[src/rtl/fifo_pkg.sv]
// Shared async-FIFO definitions: pointer width and Gray/binary conversion helpers.
// Used by both the read-side and write-side pointer logic.
package fifo_pkg;

    localparam int ADDRESS_SIZE = 3;
    localparam int FIFO_PTR_W   = ADDRESS_SIZE + 1;
    localparam int CONV_W       = 32;

    // Callers zero-extend narrower pointers; leading zeros map to zeros in both directions.
    function automatic logic [CONV_W-1:0] bin2gray(input logic [CONV_W-1:0] bin);
        return bin ^ (bin >> 1);
    endfunction

    function automatic logic [CONV_W-1:0] gray2bin(input logic [CONV_W-1:0] gray);
        logic [CONV_W-1:0] bin;
        bin[CONV_W-1] = gray[CONV_W-1];
        for (int i = CONV_W - 2; i >= 0; i--) begin
            bin[i] = bin[i+1] ^ gray[i];
        end
        return bin;
    endfunction

endpackage

[src/rtl/read_pointer_empty_gray_to_binary.sv]
// Combinational Gray-to-binary converter of configurable width.
module gray_to_binary
    import fifo_pkg::*;
#(
    parameter int W = FIFO_PTR_W
) (
    input  logic [W-1:0] gray_i,
    output logic [W-1:0] bin_o
);

    // Width-agnostic conversion through the shared helper.
    always_comb begin
        bin_o = W'(gray2bin(CONV_W'(gray_i)));
    end

endmodule

[src/rtl/read_pointer_empty.sv]
// Read-domain pointer, empty flag, occupancy count and underflow pulse for the async FIFO.
// Optional read_almost_empty_o is built only when READ_ALMOST_EMPTY_EN is defined.
module read_pointer_empty
    import fifo_pkg::*;
#(
    parameter int address_size       = ADDRESS_SIZE,
    parameter int almost_empty_level = 1
) (
    input  logic                    read_clk_i,
    input  logic                    read_reset_n_i,
    input  logic                    read_en_i,
    input  logic [address_size:0]   write_to_read_pointer_i,
    output logic [address_size-1:0] read_address_o,
    output logic [address_size:0]   read_pointer_o,
    output logic                    read_empty_o,
    output logic [address_size:0]   read_count_o,
    output logic                    read_underflow_o
`ifdef READ_ALMOST_EMPTY_EN
    ,
    output logic                    read_almost_empty_o
`endif
);

    localparam int PTR_W = address_size + 1;

    if (almost_empty_level < 0 || almost_empty_level > (1 << address_size)) begin : g_level_check
        $error("almost_empty_level out of range");
    end

    logic [PTR_W-1:0] bin_q, bin_d;
    logic [PTR_W-1:0] gray_q, gray_d;
    logic [PTR_W-1:0] count_q, count_d;
    logic             empty_q, empty_d;
    logic             underflow_q, underflow_d;
    logic             accept_s;
    logic [PTR_W-1:0] wbin_s;

    gray_to_binary #(.W(PTR_W)) u_wptr_conv (
        .gray_i (write_to_read_pointer_i),
        .bin_o  (wbin_s)
    );

    // Next-state: advance on accepted read, compare the advanced pointer with the synced write pointer.
    always_comb begin
        accept_s    = read_en_i & ~empty_q;
        bin_d       = bin_q + {{address_size{1'b0}}, accept_s};
        gray_d      = PTR_W'(bin2gray(CONV_W'(bin_d)));
        empty_d     = (gray_d == write_to_read_pointer_i);
        count_d     = wbin_s - bin_d;
        underflow_d = read_en_i & empty_q;
    end

    // State registers; reset leaves the FIFO looking empty.
    always_ff @(posedge read_clk_i or negedge read_reset_n_i) begin
        if (!read_reset_n_i) begin
            bin_q       <= '0;
            gray_q      <= '0;
            count_q     <= '0;
            empty_q     <= 1'b1;
            underflow_q <= 1'b0;
        end else begin
            bin_q       <= bin_d;
            gray_q      <= gray_d;
            count_q     <= count_d;
            empty_q     <= empty_d;
            underflow_q <= underflow_d;
        end
    end

    assign read_address_o   = bin_q[address_size-1:0];
    assign read_pointer_o   = gray_q;
    assign read_empty_o     = empty_q;
    assign read_count_o     = count_q;
    assign read_underflow_o = underflow_q;

`ifdef READ_ALMOST_EMPTY_EN
    localparam logic [PTR_W-1:0] AE_LEVEL = PTR_W'(almost_empty_level);

    logic almost_empty_q;

    // Almost-empty tracks the post-edge occupancy, so it is exact in the same cycle as count.
    always_ff @(posedge read_clk_i or negedge read_reset_n_i) begin
        if (!read_reset_n_i) begin
            almost_empty_q <= 1'b1;
        end else begin
            almost_empty_q <= (count_d <= AE_LEVEL);
        end
    end

    assign read_almost_empty_o = almost_empty_q;
`endif

endmodule

[config.mk]
export PLATFORM = ihp-sg13g2
export DESIGN_NAME = read_pointer_empty
export DESIGN_NICKNAME = d
export VERILOG_FILES = /design/src/rtl/fifo_pkg.sv /design/src/rtl/read_pointer_empty_gray_to_binary.sv /design/src/rtl/read_pointer_empty.sv
export SDC_FILE = /design/constraint.sdc
export NUM_CORES = 1
export LEC_CHECK = 0
export BUFFER_PORTS_ARGS = -buffer_cell sg13g2_buf_2
export CAP_MARGIN = 20
export CORE_AREA = 18 18 81 84
export CTS_CLUSTER_DIAMETER = 50
export DETAILED_ROUTE_END_ITERATION = 10
export DIE_AREA = 0 0 99 102
export HOLD_SLACK_MARGIN = 0.02
export SLEW_MARGIN = 40
export SYNTH_ARGS = -nofsm -noshare
export SYNTH_HDL_FRONTEND = slang
export SYNTH_HIERARCHICAL = 1
export SYNTH_SLANG_ARGS = --single-unit
[constraint.sdc]
create_clock -name read_clk_i -period 1.6 [get_ports read_clk_i]
set_clock_uncertainty 0.15 [all_clocks]
set_input_delay 0.32 -clock read_clk_i [delete_from_list [all_inputs] [get_ports read_clk_i]]
set_output_delay 0.32 -clock read_clk_i [all_outputs]
set_load 0.1 [all_outputs]
==> out/results.tsv, run 1 <==
metric	value	unit
Internal Power	1.04	mW
Syn-to-layout area delta	32.3	%
Max-Cap Viols	0	
CP arrival	1470	ps
leading area contributor after synthesis	dfrbpq_1	
Critical Path RT	1500	ps
Post-synth top cells	xnor2_1 (18), dfrbpq_1 (13), xor2_1 (5), a21oi_1 (4), inv_1 (4)	
DR vias	506	
remaining global-route overflow	0	
most frequent CP cell	xor2_1	
worst r2r src	bin_q[1]$_DFF_PN0_	
n_diodes	0	
row count	17	
crit share post-route	98.5	%
Reg2Reg Depth	5	
Pre-antenna DRT Iters	4	
Synth area leaders	dfrbpq_1 (53%), xnor2_1 (22%), xor2_1 (6.0%)	
Pwr Density	1230	nW/µm²
vias in the first global route	520	
Worst-path clk slew	70	ps
critical path depth in cells	10	
xor/xnor cell area share of the yosys netlist	27.8	%
iteration-0 DRC count of the detailed router	25	
largest family of logic cells by synthesized area	XOR/XNOR gates	
largest net degree at the start of global routing	9	
cell area after synthesis	1200	µm²
reg2reg end	read_count_o[3]$_DFF_PN0_	
share of power burned in registers	38.4	%
reg2reg setup slack	290	ps
Via density	5.16	
area of the multi-input gates	535	µm²
final estimated routing congestion in global placement	0.454	
Setup WS pre-CTS	-117	ps
most frequent cell after synthesis	xnor2_1	
Metal3 WL	738	µm
RSZ-0062 raised after global routing	true	
Hold WS	154	ps
critical path's top delay family	XOR/XNOR gates	
Layout fillers	264	
cts bufs inserted	3	
Slew @ Worst Pin	217	ps
Slowest Stage Delay on Critical Path	190	ps
peak supply drop	3460	µV
first-pass GRT wire length	3250	µm
antenna viol nets, final	0	
WL/cell	21.1	µm
CTS Root Cell	buf_2	
post-synthesis compound-gate area fraction	6.19	%
simple-gate share of the synthesized area	10.6	%
Comb pwr share	56.6	%
status	completed	
WL Metal2	1280	µm
share of cells above drive strength 1	25.5	%
Slowest-stage cell, CP	a221oi_1	
Placed Area	1450	µm²
Slew HR	91.4	%
design area	1590	µm²
full die area	10100	µm²
Sw Share	46.7	%
Peak Freq	634	MHz
Hold EP	read_underflow_o$_DFF_PN0_	
core box area	4010	µm²
die height	102	µm
I/O Pins	20	
cell count of the worst hold path	1	
tap cells	0	
clock power share	5.1	%
post-synth top area share	53.0	%
synth unique cells	16	
final wirelength	2060	µm
Syn Nets	69	
sequential cell area	637	µm²
Switch Pwr	0.914	mW
CTS tree	done	
final slew viol count	0	
Synth warnings	4	
clk sink count	13	
Die Width	99	µm
CP startpoint kind	input port	
worst-path cell chain	buf_16 > xor2_1 > buf_8 > xor2_1 > nor2b_1 > o21ai_1 > buf_1 > nand2_1 > a221oi_1 > xnor2_1	
H-tree depth	1	
Final min period	1580	ps
register area share after synthesis	53.0	%
CTS max path bufs	2	
max-fanout violation count	0	
worst setup margin	23.5	ps
CP Capture Type	flip-flop	
Worst-Skew Late Latency	170	ps
Avg Inst Size Synth	19.4	µm²
Top FF cell, synth	dfrbpq_1	
WL Metal4	42	µm
DRC errors left	0	
dpl hpwl	1630	µm
Lkg Pwr	159	nW
fin nets	106	
PortBufs	19	
Bufs and invs on worst path	3	
Crit Path Max Fanout	4	
Starting Density	30.0	%
Final Hold Vio Count	0	
number of hold buffers added after cts	0	
overall routing resource usage	3.06	%
Synth Register Bits	13	
post-synthesis mux area share	0	%
CP Class	input port to flip-flop	
Mapped Cells	62	
Final setup viols	0	
Min-Delay Startpoint	read_empty_o$_DFF_PN1_	
initial antenna violation count	0	
Worst Hold Class	flip-flop to flip-flop	
per-stage QoR:
stage / utilization (%) / power [mW] / TNS (ps) / instances
2_1_floorplan: - / 1.63 / -42.5 / 62
3_3_place_gp: 36.1 / 1.84 / -52.7 / 89
3_5_place_dp: 36.1 / 1.86 / -154 / 89
4_1_cts: 36.9 / 1.95 / 0 / 93
5_1_grt: 39.6 / 2.06 / -66.3 / 98
6_report: 39.6 / 1.96 / 0 / 98
flip-flops by register name, indices dropped and copies added (netlist names):
signal            count
read_pointer_o        3
read_empty_o          1
bin_q                 4
read_count_o          4
read_underflow_o      1
final cells by class:
| class | instances | share of cell area, % |
|---|---|---|
| repair buffers | 33 | 22.8 |
| inverters | 4 | 1.37 |
| clock inverters | 1 | 0.342 |
| flip-flops and latches | 13 | 40.1 |
| multi-input cells | 44 | 33.7 |
| clock buffers | 3 | 1.71 |
worst max path at each step:
| stage | from | to | slack [ps] |
|---|---|---|---|
| after floorplan | write_to_read_pointer_i[2] | read_count_o[3]$_DFF_PN0_ | -40 |
| after global placement | write_to_read_pointer_i[2] | read_count_o[3]$_DFF_PN0_ | -50 |
| after detailed placement | write_to_read_pointer_i[2] | read_count_o[3]$_DFF_PN0_ | -120 |
| after CTS | write_to_read_pointer_i[2] | read_count_o[3]$_DFF_PN0_ | 50 |
| after global routing | write_to_read_pointer_i[2] | read_count_o[3]$_DFF_PN0_ | -70 |
| final | write_to_read_pointer_i[2] | read_count_o[3]$_DFF_PN0_ | 20 |
logic make-up (layout without fill, tap and decap cells):
family,Yosys count,count (layout)
AO/OA/AOI/OAI,7,7
flip-flops,13,13
XOR/XNOR,23,23
buffers and inverters,5,41
AND/OR/NAND/NOR,14,14
repair_timing:
item | 4_1_cts | 5_1_grt
resized for setup | 0 | 4
setup buffers | 0 | 5
endpoints found under the setup margin | 0 | 1
layer usage:
| layer | vias to the layer above | global-route usage (%) | share of wire (%) |
|---|---|---|---|
| Metal1 | 282 | - | - |
| Metal2 | 216 | 9.07 | 62 |
| Metal3 | 8 | 3.72 | 36 |
| Metal4 | 0 | 0 | 2.0 |
| Metal5 | - | 0 | 0 |
power by group through the flow:
stage,Clock [mW],Combinational (mW),Sequential (mW)
2_1_floorplan,0,0.392,1.24
3_3_place_gp,0,1.09,0.758
3_5_place_dp,0,1.10,0.761
4_1_cts,0.104,1.10,0.753
5_1_grt,0.115,1.18,0.768
6_report,0.0989,1.11,0.750
cell usage in the layout, fill, tap and decap left out, drive strengths merged:
cell type,netlist,final
and2,1,1
nand2,3,3
o21ai,1,1
dfrbpq,13,13
xnor2,18,18
buf,1,36
or2,2,2
xor2,5,5
nor2,3,3
inv,4,5
and4,1,1
nor2b,3,3
a221oi,2,2
a21oi,4,4
nand4,1,1
No activity file was read; power rests on OpenSTA's default activity.
==> run 2: changes to the inputs <==
clock period = 1.5 ns   (was 1.6 ns; I/O delays follow)
==> run 2 against run 1 <==
  * Sequential share of layout area rose by 0.93 points
  * Wire length fell by 5.5%
  * Critical path depth fell by 2
  * Critical endpoint unchanged
  * Largest cell class unchanged
  * Highest routed layer unchanged
==> out/results.tsv, run 2 (synthesis gave the netlist of run 1 again) <==
metric	value	unit	change
status	completed		
CP Class	input port to flip-flop		
Crit Path Max Fanout	4		unchanged
Max-Cap Viols	0		unchanged
DRC errors left	0		unchanged
overall routing resource usage	2.85	%	-0.21 points
WL/cell	20.3	µm	-3.5%
CP arrival	1380	ps	-90 ps
design area	1560	µm²	-1.7%
iteration-0 DRC count of the detailed router	18		-28%
row count	17		unchanged
largest net degree at the start of global routing	8		-1
first-pass GRT wire length	3120	µm	-4.0%
tap cells	0		unchanged
RSZ-0062 raised after global routing	true		
peak supply drop	5180	µV	+49%
Worst-path clk slew	70	ps	about the same
cts bufs inserted	3		unchanged
CP startpoint kind	input port		
full die area	10100	µm²	unchanged
share of cells above drive strength 1	27.1	%	+1.6 points
grt Metal4 use	0	%	unchanged
n_diodes	0		unchanged
Peak Freq	675	MHz	
Hold WS	147	ps	-6.91 ps
antenna viol nets, final	0		unchanged
fin nets	104		-1.9%
Placed Cells	90		+1.1%
I/O Pins	20		unchanged
Metal3 Usage GRT	3.75	%	+0.037 points
Worst Hold Class	input port to flip-flop		
Final min period	1480	ps	
Via density	5.21		+0.87%
PortBufs	19		unchanged
CTS max path bufs	2		unchanged
remaining global-route overflow	0		unchanged
grt peak-use layer	Metal2		
Starting Density	30.0	%	unchanged
Layout Cells excl Fill	96		-2.0%
clk sink count	13		unchanged
Critical Path RT	1400	ps	-100 ps
Final setup viols	0		unchanged
CP Capture Type	flip-flop		
post-route setup TNS	0	ps	unchanged
crit share post-route	98.7	%	
Metal2 Usage GRT	8.09	%	-0.99 points
max-fanout violation count	0		unchanged
core box area	4010	µm²	unchanged
final slew viol count	0		unchanged
dpl hpwl	1630	µm	-0.11%
Slew HR	91.4	%	about the same
Syn-to-layout area delta	30.1	%	
die height	102	µm	unchanged
Pre-antenna DRT Iters	4		unchanged
CTS Root Cell	buf_2		
Worst-Skew Late Latency	170	ps	about the same
DR vias	500		-1.2%
CTS tree	done		
commonest non-fill, non-tap cell in the layout	buf_2		
Die Width	99	µm	unchanged
Placed Area	1440	µm²	-0.38%
Pwr Density	1330	nW/µm²	+8.3%
Final Hold Vio Count	0		unchanged
H-tree depth	1		unchanged
vias in the first global route	526		+1.2%
Slew @ Worst Pin	216	ps	-0.152 ps
final estimated routing congestion in global placement	0.452		-0.57%
final wirelength	1950	µm	-5.5%
Lkg Pwr	162	nW	+1.8%
initial antenna violation count	0		unchanged
most frequent cells in the layout	buf_2 (20), xnor2_1 (18), buf_1 (12)		
run 2: changes by cell type in the layout (fill, tap and decap cells not counted):
cell / before / now
dfrbpq_1: 13 / 11
dfrbpq_2: 0 / 2
buf_1: 13 / 12
buf_8: 1 / 0
run 2: timing repair:
item / CTS / global route
endpoints found under the setup margin: 0 / 2
setup buffers: 0 / 2
hold buffers: 0 / 0
resized for setup: 0 / 4
run 2: path summary, 6_finish.rpt:
kind / startpoint / slack, ps / cells past startpoint / end
min in group asynchronous: read_reset_n_i / 210 / 1 / read_count_o[3]$_DFF_PN0_
hold / removal: read_en_i / 150 / 2 / read_underflow_o$_DFF_PN0_
max in group asynchronous: read_reset_n_i / 740 / 2 / read_count_o[1]$_DFF_PN0_
setup reg to reg: read_empty_o$_DFF_PN1_ / 260 / 5 / read_empty_o$_DFF_PN1_
setup / recovery: write_to_read_pointer_i[3] / 20 / 8 / read_count_o[3]$_DFF_PN0_
hold reg to reg: read_empty_o$_DFF_PN1_ / 150 / 1 / read_underflow_o$_DFF_PN0_
run 2: report_power, final:
group	internal (mW)	switching [mW]
combinational	0.339	0.825
sequential	0.728	0.0821
clock	0.0421	0.0657
total	1.11	0.973
run 2: through the flow:
stage	setup WS [ps]	power (mW)	utilization, %
final	18.9	2.08	39.0
after global routing	-67.8	2.18	39.0
after CTS	3.68	2.09	36.8
after floorplan	-121	1.75	-
after global placement	-102	1.97	36.0
after detailed placement	-172	1.98	36.0
run 2: critical path, cell delays in order:
cell	delay (ps)
buf_16	50
xor2_1	160
xor2_1	210
nor2b_1	80
o21ai_1	130
a221oi_1	120
a221oi_1	210
xnor2_1	120
run 2: per-layer routing:
layer | vias to the layer above | wire [µm]
Metal4 | 0 | 31
Metal1 | 277 | -
Metal2 | 215 | 1160
Metal5 | - | 0
Metal3 | 8 | 759
run 2: cell type report:
class / instances / area (µm²)
Inverter: 4 / 21.8
Sequential cell: 13 / 640
Clock inverter: 1 / 5.44
Clock buffer: 3 / 27.2
Multi-Input combinational cell: 44 / 535
Timing Repair Buffer: 31 / 332
Fill cell: 257 / 2450
